`config.mk`:
```
export PLATFORM = asap7
export DESIGN_NAME = atom_npu_mac
export DESIGN_NICKNAME = d
export VERILOG_FILES = /design/src/rtl/atom_npu_pkg.sv /design/src/rtl/atom_npu_requant.sv /design/src/rtl/atom_npu_mac.sv
export SDC_FILE = /design/constraint.sdc
export NUM_CORES = 1
export LEC_CHECK = 0
export ABC_AREA = 1
export BUFFER_PORTS_ARGS = -buffer_cell BUFx2_ASAP7_75t_R
export CORE_UTILIZATION = 63
export CORNER = WC
export CTS_CLUSTER_DIAMETER = 30
export DETAILED_ROUTE_END_ITERATION = 7
export GPL_TIMING_DRIVEN = 0
export PLACE_DENSITY = 0.95
export SLEW_MARGIN = 25
export SYNTH_ARGS = -nofsm -noshare
export SYNTH_HDL_FRONTEND = slang
export SYNTH_SLANG_ARGS = --single-unit
```
`constraint.sdc`:
```
# times in ps, capacitances in fF
create_clock -name clk -period 1356 [get_ports clk]
set_input_delay 0 -clock clk [delete_from_list [all_inputs] [get_ports clk]]
set_output_delay 0 -clock clk [all_outputs]
set_load 5 [all_outputs]
```
`src/rtl/atom_npu_pkg.sv`:
```
// Shared types and helpers for the atom NPU dot-product core.
// The ATOM_NPU_RELU_EN macro is consumed by atom_npu_requant.
package atom_npu_pkg;

  typedef enum logic [1:0] {
    IDLE,
    ACCUM,
    RESULT,
    DONE
  } state_t;

  function automatic int clog2(input int value);
    int r;
    r = 0;
    for (int v = value - 1; v > 0; v = v >> 1) r++;
    return r;
  endfunction

  // The accumulator is sized so that LEN worst-case products can never overflow it.
  function automatic int acc_width(input int data_w, input int weight_w, input int len);
    return data_w + weight_w + clog2(len) + 1;
  endfunction

  function automatic longint sat_max(input int w);
    return (64'sd1 <<< (w - 1)) - 64'sd1;
  endfunction

  function automatic longint sat_min(input int w);
    return -(64'sd1 <<< (w - 1));
  endfunction

endpackage

```
`src/rtl/atom_npu_requant.sv`:
```
// Combinational requantiser: arithmetic right shift, optional ReLU, signed saturation.
// Define ATOM_NPU_RELU_EN to clamp negative results to zero.
module atom_npu_requant
  import atom_npu_pkg::*;
#(
  parameter int ACC_W = 11,
  parameter int OUT_W = 8,
  parameter int SHIFT = 0
) (
  input  logic signed [ACC_W-1:0] acc,
  output logic        [OUT_W-1:0] out_data,
  output logic                    out_sat
);

`ifdef ATOM_NPU_RELU_EN
  localparam bit RELU = 1'b1;
`else
  localparam bit RELU = 1'b0;
`endif

  // One bit wider than either operand so the range compare is exact for any ACC_W/OUT_W pair.
  localparam int CMP_W = ((ACC_W > OUT_W) ? ACC_W : OUT_W) + 1;
  localparam logic signed [CMP_W-1:0] MAX_V = CMP_W'(sat_max(OUT_W));
  localparam logic signed [CMP_W-1:0] MIN_V = CMP_W'(sat_min(OUT_W));

  logic signed [ACC_W-1:0] shifted;
  logic signed [CMP_W-1:0] s;

  assign shifted = acc >>> SHIFT;
  assign s       = CMP_W'(shifted);

  // NOTE: every output gets a default first so no path through the block can infer a latch.
  always_comb begin
    out_data = s[OUT_W-1:0];
    out_sat  = 1'b0;
    if (RELU && (s < 0)) begin
      out_data = '0;
    end else if (s > MAX_V) begin
      out_data = MAX_V[OUT_W-1:0];
      out_sat  = 1'b1;
    end else if (s < MIN_V) begin
      out_data = MIN_V[OUT_W-1:0];
      out_sat  = 1'b1;
    end
  end

endmodule

```
`src/rtl/atom_npu_mac.sv`:
```
// Streaming signed dot-product core with full-precision accumulation and requantised output.
// Optional ReLU in the requantiser is enabled by defining ATOM_NPU_RELU_EN.
module atom_npu_mac
  import atom_npu_pkg::*;
#(
  parameter int DATA_W   = 4,
  parameter int WEIGHT_W = 4,
  parameter int LEN      = 4,
  parameter int OUT_W    = 8,
  parameter int SHIFT    = 0
) (
  input  logic                clk,
  input  logic                rst,
  input  logic                start,
  input  logic                in_valid,
  output logic                in_ready,
  input  logic [DATA_W-1:0]   in_data,
  input  logic [WEIGHT_W-1:0] in_weight,
  output logic                out_valid,
  input  logic                out_ready,
  output logic [OUT_W-1:0]    out_data,
  output logic                out_sat,
  output logic                busy
);

  localparam int ACC_W = acc_width(DATA_W, WEIGHT_W, LEN);
  localparam int CNT_W = (LEN > 1) ? clog2(LEN) : 1;
  localparam logic [CNT_W-1:0] LAST = CNT_W'(LEN - 1);

  state_t                  state, state_next;
  logic signed [ACC_W-1:0] acc, product;
  logic        [CNT_W-1:0] cnt;
  logic        [OUT_W-1:0] rq_data;
  logic                    rq_sat;
  logic                    beat;

  assign beat    = in_valid && in_ready;
  assign product = ACC_W'($signed(in_data)) * ACC_W'($signed(in_weight));

  atom_npu_requant #(
    .ACC_W (ACC_W),
    .OUT_W (OUT_W),
    .SHIFT (SHIFT)
  ) u_requant (
    .acc      (acc),
    .out_data (rq_data),
    .out_sat  (rq_sat)
  );

  always_comb begin
    state_next = state;
    in_ready   = 1'b0;
    out_valid  = 1'b0;
    busy       = (state != IDLE);
    case (state)
      IDLE:    if (start) state_next = ACCUM;
      ACCUM: begin
        in_ready = 1'b1;
        if (beat && (cnt == LAST)) state_next = RESULT;
      end
      RESULT:  state_next = DONE;
      DONE: begin
        out_valid = 1'b1;
        if (out_ready) state_next = IDLE;
      end
      default: state_next = IDLE;
    endcase
  end

  // NOTE: sequential state uses non-blocking assignments so every register samples pre-edge values.
  always_ff @(posedge clk) begin
    if (rst) state <= IDLE;
    else     state <= state_next;
  end

  // NOTE: all datapath registers are plain flops and are reset; there is no memory array here.
  always_ff @(posedge clk) begin
    if (rst) begin
      acc      <= '0;
      cnt      <= '0;
      out_data <= '0;
      out_sat  <= 1'b0;
    end else begin
      case (state)
        IDLE: if (start) begin
          acc <= '0;
          cnt <= '0;
        end
        ACCUM: if (beat) begin
          acc <= acc + product;
          cnt <= cnt + 1'b1;
        end
        RESULT: begin
          out_data <= rq_data;
          out_sat  <= rq_sat;
        end
        default: ;
      endcase
    end
  end

endmodule

```
==> results of run 1 <==
==> state kept, by name, summed over array words and instances, names as in the netlist <==
| signal | count |
|---|---|
| acc | 11 |
| cnt | 2 |
| out_data | 8 |
| out_sat | 1 |
| state | 2 |
==> worst max-delay path: stages (launching register included) <==
cell and delay [ps]:
DFFHQNx1 112, FAx1 90, INVx1 28, FAx1 103, XOR2x2 62, FAx1 33, INVx1 27, FAx1 61
FAx1 57, INVx1 30, AO21x1 44, OAI21x1 31, AND2x2 38, OAI21x1 19, NAND2x1 17, AOI21x1 18
==> power by group through the flow <==
stage / logic [mW] / clock network [mW] / registers [mW]
2_1_floorplan: 0.0321 / 0 / 0.0205
3_3_place_gp: 0.0351 / 0 / 0.0208
3_5_place_dp: 0.0358 / 0 / 0.0208
4_1_cts: 0.0361 / 0.00765 / 0.0201
5_1_grt: 0.0379 / 0.00818 / 0.0202
6_report: 0.0361 / 0.00772 / 0.0201
==> area by class of cell <==
cell class | count | area, um^2
Multi-Input combinational cell | 201 | 22.9
Fill cell | 256 | 13.6
Sequential cell | 24 | 7.00
Inverter | 56 | 2.51
Timing Repair Buffer | 26 | 1.90
Tap cell | 52 | 1.52
Buffer | 13 | 1.49
Clock buffer | 4 | 0.335
==> final timing paths <==
path / cells past startpoint / end / from
min: 4 / acc[0] / in_weight[0]
max: 15 / acc[10] / acc[3]
min reg2reg: 1 / out_sat / out_sat
max reg2reg: 15 / acc[10] / acc[3]
==> metrics by stage <==
step                total power [mW]  instances  utilization (%)  worst slack, ps  area, um^2
finish                        0.0639        376             73.5              561        37.6
global placement              0.0558        366             72.0              577        36.8
CTS                           0.0638        376             73.5              566        37.6
global route                  0.0662        376             73.5              524        37.6
floorplan                     0.0527        294                -              624        33.9
detailed placement            0.0566        366             72.0              564        36.8
==> what timing repair did <==
action,in CTS,in global routing
endpoints found under the hold margin,14,0
resized for setup,0,0
endpoints found under the setup margin,0,0
hold buffers,6,0
setup buffers,0,0
==> cell usage in the layout, fill, tap and decap left out, types with 2 or more instances in the layout <==
cell type and instances:
AO21x1 29, BUFx2 37, AOI21x1 24, OR2x2 3, INVx1 54, FAx1 16, OA21x2 11, AND3x1 9
NOR2x1 21, AND2x2 15, OA211x2 3, OR3x1 2, DFFHQNx1 24, NAND3x1 4, NOR2x2 2, OAI21x1 14
AO22x1 2, NAND2x1 24, BUFx12f 2, BUFx6f 2, XOR2x2 13, NAND2x2 2
==> logic make-up after synthesis <==
group | count (synthesis) | share of synthesized area (%)
buf+inv | 69 | 11.8
flops | 24 | 20.7
simple gates | 83 | 23.2
fa+ha+maj | 17 | 10.0
xor+xnor | 15 | 7.15
compound gates | 86 | 27.2
==> layer usage <==
metal / GRT usage (%) / vias to the layer above / part of all wire [%]
M4: 1.50 / 10 / 8.1
M1: - / 952 / -
M7: 0 / - / 0
M2: 17.7 / 1282 / 37
M5: 2.30 / 0 / 2.1
M6: 0 / 0 / 0
M3: 17.5 / 109 / 53
==> reports/qor.yml, run 1 <==
drt_first_pass_iters: 3
vdd_drop_max_v: 0.000466
drc: 0
grt_usage_pct: 8.10
rows: 26
initial_core_util_pct: 66.2
fin_crit_sh_pct: 58.6
async_flop_share_pct: 0
wl_m2_um: 194
gp_congestion: 0.543
ys_types: 32
rsz0062_at_grt: "no"
cts_tree: "done"
netlist.area_leader.share_pct: 20.7
synth_common_cells: "INVx1, AO21x1, AOI21x1, DFFHQNx1, NAND2x1"
clk_pin_slew_worst_paths_ps: 60
tns_ps: 0
cp.arrival_ps: 848
crit_type: "flip-flop to flip-flop"
synth_cells: 294
hpwlAfterDp_um: 454
period_minus_slack_ps: 795
first_iter_violations: 66
switchingPower_mw: 0.0264
p_seq_share_pct: 31.4
yosysMostFrequentCell: "INVx1"
clkPwrFrac_pct: 12.1
routed-via-count: 2353
dr_wl_m4_um: 43
ys_warn_count: 1
maxCapViolations: 0
whs_ps: 3.17
reg2reg_setup_slack_ps: 561
syn_nets: 323
layout.nets: 354
cp.required_ps: 1409
cts_num_sinks: 24
yosysSeqAreaShare_pct: 20.7
gr-total-overflow: 0
insertion_delay_ps: 74
core-area_um2: 51.2
power_density_mw_per_mm2: 1700
relSlewSlack_pct: 51.1
setup_viol: 0
skew_ps: 7.79
wl_per_cell_um: 1.41
worst_slew_pin_slew_ps: 156
drv_slew: 0
synth_area_um2: 33.9
cts_inserted_buffers: 3
min-delay-path-class: "primary input to flip-flop"
cp-end-kind: "flip-flop"
cts_root_buf: "BUFx2"
m3_length_um: 279
synthTopCellsByArea: "DFFHQNx1, FAx1, AOI21x1"
ys_ff_latch: 24
area_delta_synth_final_pct: 11.1
grt_max_degree: 14
ant_nets: 0
synth_top_cell_by_area: "DFFHQNx1"
status: "finished clean"
portBuffers: 20
drive_gt1_share_pct: 29.9
pwr-share-comb_pct: 56.5
hold_viol: 0
ios: 25
routed_via_density: 6.26
synth-main-ff-cell: "DFFHQNx1"
maxClockFrequency_mhz: 1260
clk_path_buf_depth: 2
die-area_um2: 87.0
die_w_um: 9.33
avgSynthCellArea_um2: 0.115
startpoint_type: "flip-flop"
htreeDepth: 1
p_sw_share_pct: 41.3
worstPathMaxFanout: 3
grt_pass1_wl_um: 947
grt_pass1_vias: 2289
antenna_cells: 0
wirelength_um: 529
die_height_um: 9.33
p_leak_nw: 432
internal_power_mw: 0.0371
(Power assumes the default switching activity.)
==> run 2: changes to the inputs <==
ABC_AREA = 0   (was 1)
CORE_UTILIZATION = 59   (was 63)
PLACE_DENSITY = 0.93   (was 0.95)
clock period = 760 ps   (was 1356 ps; I/O delays follow)
==> reports/qor.yml, run 2 <==
ant_nets: 0  # unchanged
cts_root_buf: "BUFx2"
synth-main-ff-cell: "DFFHQNx1"
timing.rr.start: "acc[3]"
portBuffers: 20  # unchanged
ys_types: 30  # -6.3%
cts_tree: "done"
routed-via-count: 2064  # -12%
async_flop_share_pct: 0  # unchanged
drc: 0  # unchanged
clk_pin_slew_worst_paths_ps: 59  # about the same
gp_congestion: 0.516  # -5.1%
relSlewSlack_pct: 49.9  # -1.2 points
maxCapViolations: 0  # unchanged
drv_slew: 0  # unchanged
rr_worst_depth: 14  # -1
cts_num_sinks: 24  # unchanged
maxClockFrequency_mhz: 1240  # -1.7%
cp-end-kind: "flip-flop"
core-area_um2: 47.4  # -7.4%
period_minus_slack_ps: 809  # +13.6 ps
ios: 25  # unchanged
synth_cells: 246  # -16%
cpPeakStageDelay_ps: 105  # -8 ps
htreeDepth: 1  # unchanged
layout.nets: 312  # -12%
power_density_mw_per_mm2: 2900  # +71%
synthTopCellsByArea: "DFFHQNx1, FAx1, AND2x2"
path_buf_inv: 2  # -1
hpwlAfterDp_um: 399  # -12%
hold_end: "acc[0]"
fin_util_pct: 70.7  # -2.8 points
synth_area_um2: 29.4  # -13%
final_common_cell: "BUFx2"
crit_top_cell: "FAx1"
grt_usage_pct: 7.55  # -0.56 points
die_w_um: 9.06  # -2.9%
skew_ps: 6.33  # -1.46 ps
crit_type: "flip-flop to flip-flop"
grt_pass1_wl_um: 803  # -15%
fin_crit_sh_pct: 106  # +48 points
worst_hold_path.num_cells: 4  # unchanged
largest_reg_flops: 11  # unchanged
status: "complete, but fails checks"
crit_cells: 14  # -1
finalPower_mw: 0.0972  # +52%
yosysMostFrequentCell: "INVx1"
netlist.area_leader.share_pct: 23.8  # +3.1 points
cp.arrival_ps: 883  # +35 ps
initial_core_util_pct: 62.1  # -4.1 points
wl_per_cell_um: 1.46  # +3.5%
min-delay-path-class: "primary input to flip-flop"
synth_common_cells: "INVx1, DFFHQNx1, AND2x2"
hold_viol: 0  # unchanged
rows: 25  # -3.8%
drt_first_pass_iters: 4  # +1
die-area_um2: 82.1  # -5.7%
grt_pass1_vias: 1953  # -15%
cp.required_ps: 834  # -575 ps
reg2reg_setup_slack_ps: -49  # -610 ps
rr_endpoint: "acc[8]"
violations: "setup timing"
insertion_delay_ps: 70  # -4 ps
setup_viol: 3  # +3
area_delta_synth_final_pct: 13.9
worstPathMaxFanout: 2  # -1
worst_slew_pin_slew_ps: 160  # +3.95 ps
worstPathCellList: "FAx1 -> INVx1 -> FAx1 -> XOR2x2 -> FAx1 -> INVx1 -> FAx1 -> FAx1 -> MAJx2 -> MAJx2 -> XOR2x2 -> XNOR2x2 -> AO32x1 -> AND2x2"
routed_via_density: 6.24  # -0.36%
grt_max_degree: 13  # -1
ys_ff_latch: 24  # unchanged
setup_slack_ps: -48.7  # -610 ps
gr-total-overflow: 0  # unchanged
cts_inserted_buffers: 3  # unchanged
cp_slowest_cell: "DFFHQNx1"
avgSynthCellArea_um2: 0.120  # +3.8%
final_cell_mix: "BUFx2, INVx1, DFFHQNx1"
vdd_drop_max_v: 0.000900  # +93%
antenna_cells: 0  # unchanged
wirelength_um: 482  # -8.9%
startpoint_type: "flip-flop"
p_leak_nw: 403  # -6.7%
rsz0062_at_grt: "yes"
first_iter_violations: 50  # -24%
largest_register: "acc"
ys_warn_count: 1  # unchanged
yosysSeqAreaShare_pct: 23.8  # +3.1 points
synth_top_cell_by_area: "DFFHQNx1"
crit_family: "adder cells"
drive_gt1_share_pct: 42.7  # +13 points
die_height_um: 9.06  # -2.9%
syn_nets: 275  # -15%
clk_path_buf_depth: 2  # unchanged
min_from: "in_data[0]"
reg.largest.list: "acc (11), out_data (8)"
dp_slack_ps: -105  # -669 ps
-- run 2: changes by cell type after synthesis, moves of 6 or more --
cell / change
XOR2x2: -7
OAI21x1: -12
MAJx2: +6
INVx1: -14
AOI21x1: -22
AND2x2: +7
AO21x1: -13
NAND2x1: -9
XNOR2x2: +9
-- run 2: area by class of cell --
cell class                      count  area [um^2]
Timing Repair Buffer               32         2.33
Multi-Input combinational cell    171         19.7
Inverter                           40         1.76
Tap cell                           50         1.46
Sequential cell                    24         7.00
Fill cell                         254         13.9
Buffer                             11         1.02
Clock buffer                        3        0.219
-- run 2: report_power, final --
part           switching, mW  leakage, nW  internal, mW
Clock                0.00823         2.83       0.00321
Combinational         0.0239          339        0.0276
Sequential           0.00216         61.7        0.0317
-- run 2: metrics by stage --
step / TNS [ps] / hold slack [ps] / instances / area (um^2)
3_5_place_dp: -256 / 43.2 / 316 / 32.4
6_report: -118 / 2.47 / 331 / 33.5
4_1_cts: -77.3 / 1.31 / 329 / 33.3
5_1_grt: -254 / 6.07 / 331 / 33.5
3_3_place_gp: -201 / 41.8 / 316 / 32.4
2_1_floorplan: -45.1 / 16.8 / 246 / 29.5
-- run 2: logic make-up (layout without fill, tap and decap cells) --
| kind of cell | after synthesis | after routing | share of synthesized area [%] |
|---|---|---|---|
| buffers and inverters | 51 | 86 | 9.42 |
| adder cells (fa/ha/maj) | 23 | 23 | 14.2 |
| AND/OR/NAND/NOR | 83 | 83 | 25.5 |
| flip-flops | 24 | 24 | 23.8 |
| XOR/XNOR | 17 | 17 | 9.32 |
| AO/OA/AOI/OAI | 48 | 48 | 17.7 |
-- run 2: layer usage --
layer	global-route usage (%)	routed length [um]	vias up
M1	-	-	826
M2	14.6	170	1147
M3	18.2	268	81
M4	1.50	32	10
M5	1.57	11	0
M6	0	0	0
M7	0	0	-
-- run 2: worst max-delay path by stage --
stage	from	to	slack (ps)
finish	acc[3]	acc[8]	-49
global route	acc[3]	acc[8]	-79
CTS	acc[3]	acc[8]	-45
detailed placement	in_weight[3]	acc[8]	-105
global placement	in_weight[3]	acc[8]	-93
floorplan	acc[3]	acc[8]	-44
-- run 2: what timing repair did --
action / in CTS / in global routing
resized for setup: 1 / 0
hold endpoints to repair: 10 / 0
hold buffers: 5 / 0
setup buffers: 5 / 2
setup endpoints to repair: 5 / 4
pin swaps: 8 / 2
-- run 2: worst reg2reg max path: stages, from the launching register on --
cell      delay [ps]
DFFHQNx1         105
FAx1              85
INVx1             30
FAx1              93
XOR2x2            58
FAx1              31
INVx1             26
FAx1              56
FAx1              51
MAJx2             53
MAJx2             47
XOR2x2            53
XNOR2x2           52
AO32x1            42
AND2x2            30
==> run 3: changes to the inputs <==
==> constraint.sdc (replaced) <==
# times in ps, capacitances in fF
create_clock -name clk -period 760 [get_ports clk]
set_input_delay 38 -clock clk [delete_from_list [all_inputs] [get_ports clk]]
set_output_delay 38 -clock clk [all_outputs]
set_load 5 [all_outputs]
==> reports/qor.yml, run 3 (synthesis results as in run 2) <==
worst_slew_pin_slew_ps: 163  # +2.62 ps
gp_congestion: 0.516  # about the same
fillers: 244  # -3.9%
setup_viol: 4  # +1
crit_family: "adder cells"
worstPathCellList: "FAx1 -> INVx1 -> FAx1 -> BUFx3 -> XOR2x2 -> FAx1 -> INVx1 -> FAx1 -> FAx1 -> MAJx2 -> MAJx2 -> XOR2x2 -> XNOR2x2 -> AO32x1 -> AND2x2"
fin_util_pct: 71.0  # +0.28 points
area_delta_synth_final_pct: 14.3
core-area_um2: 47.4  # unchanged
antenna_cells: 0  # unchanged
gr-total-overflow: 0  # unchanged
portBuffers: 20  # unchanged
final_common_cell: "BUFx2"
layout.nets: 311  # -0.32%
largest_register: "acc"
violations: "setup timing"
setup_slack_ps: -52.1  # -3.36 ps
crit_type: "flip-flop to flip-flop"
cpPeakStageDelay_ps: 108  # +3 ps
m3_length_um: 254  # -5.2%
tns_ps: -154  # -35.6 ps
startpoint_type: "flip-flop"
seq_area_um2: 7.00  # unchanged
postPlaceCellArea_um2: 32.5  # +0.23%
die-area_um2: 82.1  # unchanged
min-delay-path-class: "primary input to flip-flop"
fin_crit_sh_pct: 107  # +0.44 points
period_minus_slack_ps: 812  # +3.36 ps
wirelength_um: 474  # -1.7%
grt_max_degree: 14  # +1
hpwlAfterDp_um: 398  # -0.40%
reg.largest.list: "acc (11), out_data (8)"
cts_inserted_buffers: 3  # unchanged
maxClockFrequency_mhz: 1230  # -0.41%
maxCapViolations: 0  # unchanged
rsz0062_at_grt: "yes"
grt_pass1_wl_um: 798  # -0.62%
routed_via_density: 6.25  # +0.29%
status: "complete, but fails checks"
grt_pass1_vias: 1919  # -1.7%
cp-end-kind: "flip-flop"
drt_first_pass_iters: 2  # -2
drive_gt1_share_pct: 42.7  # unchanged
wl_per_cell_um: 1.43  # -1.7%
finalPower_mw: 0.101  # +3.5%
clk_path_buf_depth: 2  # unchanged
routed-via-count: 2070  # +0.29%
power_density_mw_per_mm2: 2990  # +3.1%
drv_slew: 0  # unchanged
ios: 25  # unchanged
die_height_um: 9.06  # unchanged
cp.required_ps: 843  # +9 ps
vdd_drop_max_v: 0.000849  # -5.7%
cp.arrival_ps: 895  # +12 ps
dr_wl_m4_um: 43  # +34%
grt_usage_pct: 7.52  # -0.029 points
cts_root_buf: "BUFx2"
multi_input_area_um2: 19.7  # unchanged
p_leak_nw: 408  # +1.0%
insertion_delay_ps: 74  # +3 ps
wl_m2_um: 167  # -1.8%
final_cell_mix: "BUFx2, INVx1, DFFHQNx1"
skew_ps: 6.81  # +0.481 ps
largest_reg_flops: 11  # unchanged
crit_top_cell: "FAx1"
design_area_um2: 33.6  # +0.39%
htreeDepth: 1  # unchanged
hold_viol: 0  # unchanged
first_iter_violations: 65  # +30%
clk_pin_slew_worst_paths_ps: 63  # +4 ps
ant_nets: 0  # unchanged
cts_num_sinks: 24  # unchanged
drc: 0  # unchanged
path_buf_inv: 3  # +1
place_inst: 316  # unchanged
worstPathMaxFanout: 2  # unchanged
stdcell_count: 331  # unchanged
die_w_um: 9.06  # unchanged
cts_tree: "done"
initial_core_util_pct: 62.1  # unchanged
relSlewSlack_pct: 49.1  # -0.82 points
rows: 25  # unchanged
cp_slowest_cell: "DFFHQNx1"
[run 3: cell types whose count changed in the layout (fill, tap and decap cells not counted)]
cell    change
BUFx6f      +1
BUFx3       +1
BUFx2       -3
BUFx4f      +1
[run 3: path summary, 6_finish.rpt]
kind	start	to	slack [ps]	cells past startpoint
setup / recovery	acc[3]	acc[8]	-52	15
hold / removal	out_ready	state[1]	14	4
setup reg to reg	acc[3]	acc[8]	-52	15
hold reg to reg	out_data[1]	out_data[1]	102	2
[run 3: metrics by stage]
| step | hold WS [ps] | setup WS (ps) |
|---|---|---|
| floorplan | 54.8 | -48.9 |
| global placement | 81.1 | -124 |
| detailed placement | 81.9 | -145 |
| CTS | 13.6 | -43.0 |
| global route | 11.4 | -71.1 |
| finish | 14.2 | -52.1 |
[run 3: report_power, final]
group	switching (mW)	internal [mW]	leakage (nW)
logic	0.0241	0.0284	341
clock network	0.00883	0.00506	4.71
registers	0.00213	0.0318	61.7
total	0.0350	0.0652	408
[run 3: final cells by class]
cell class                 count  share of cell area [%]
clock buffer                   4                   0.997
inverter                      40                    5.25
tap                           50                    4.34
sequential                    24                    20.8
timing repair buffer          31                    6.76
buffer                        11                    3.25
multi-input combinational    171                    58.6
[run 3: timing repair]
item	in CTS	in global routing
setup buffers	8	2
pin swaps	7	0
setup endpoints to repair	5	5
gates resized for setup	1	0
endpoints found under the hold margin	2	0
cloned	0	0
hold buffers	1	0
[run 3: tightest hold or removal path: cells and delay by family]
family                 cells  cell delay [ps]
buffers and inverters      2               43
AND/OR/NAND/NOR            2               38
[run 3: layer usage]
layer | share of wire, % | GRT usage, %
M2 | 35 | 15.6
M3 | 54 | 17.0
M4 | 9.1 | 1.86
M5 | 1.9 | 1.46
M6 | 0 | 0
M7 | 0 | 0
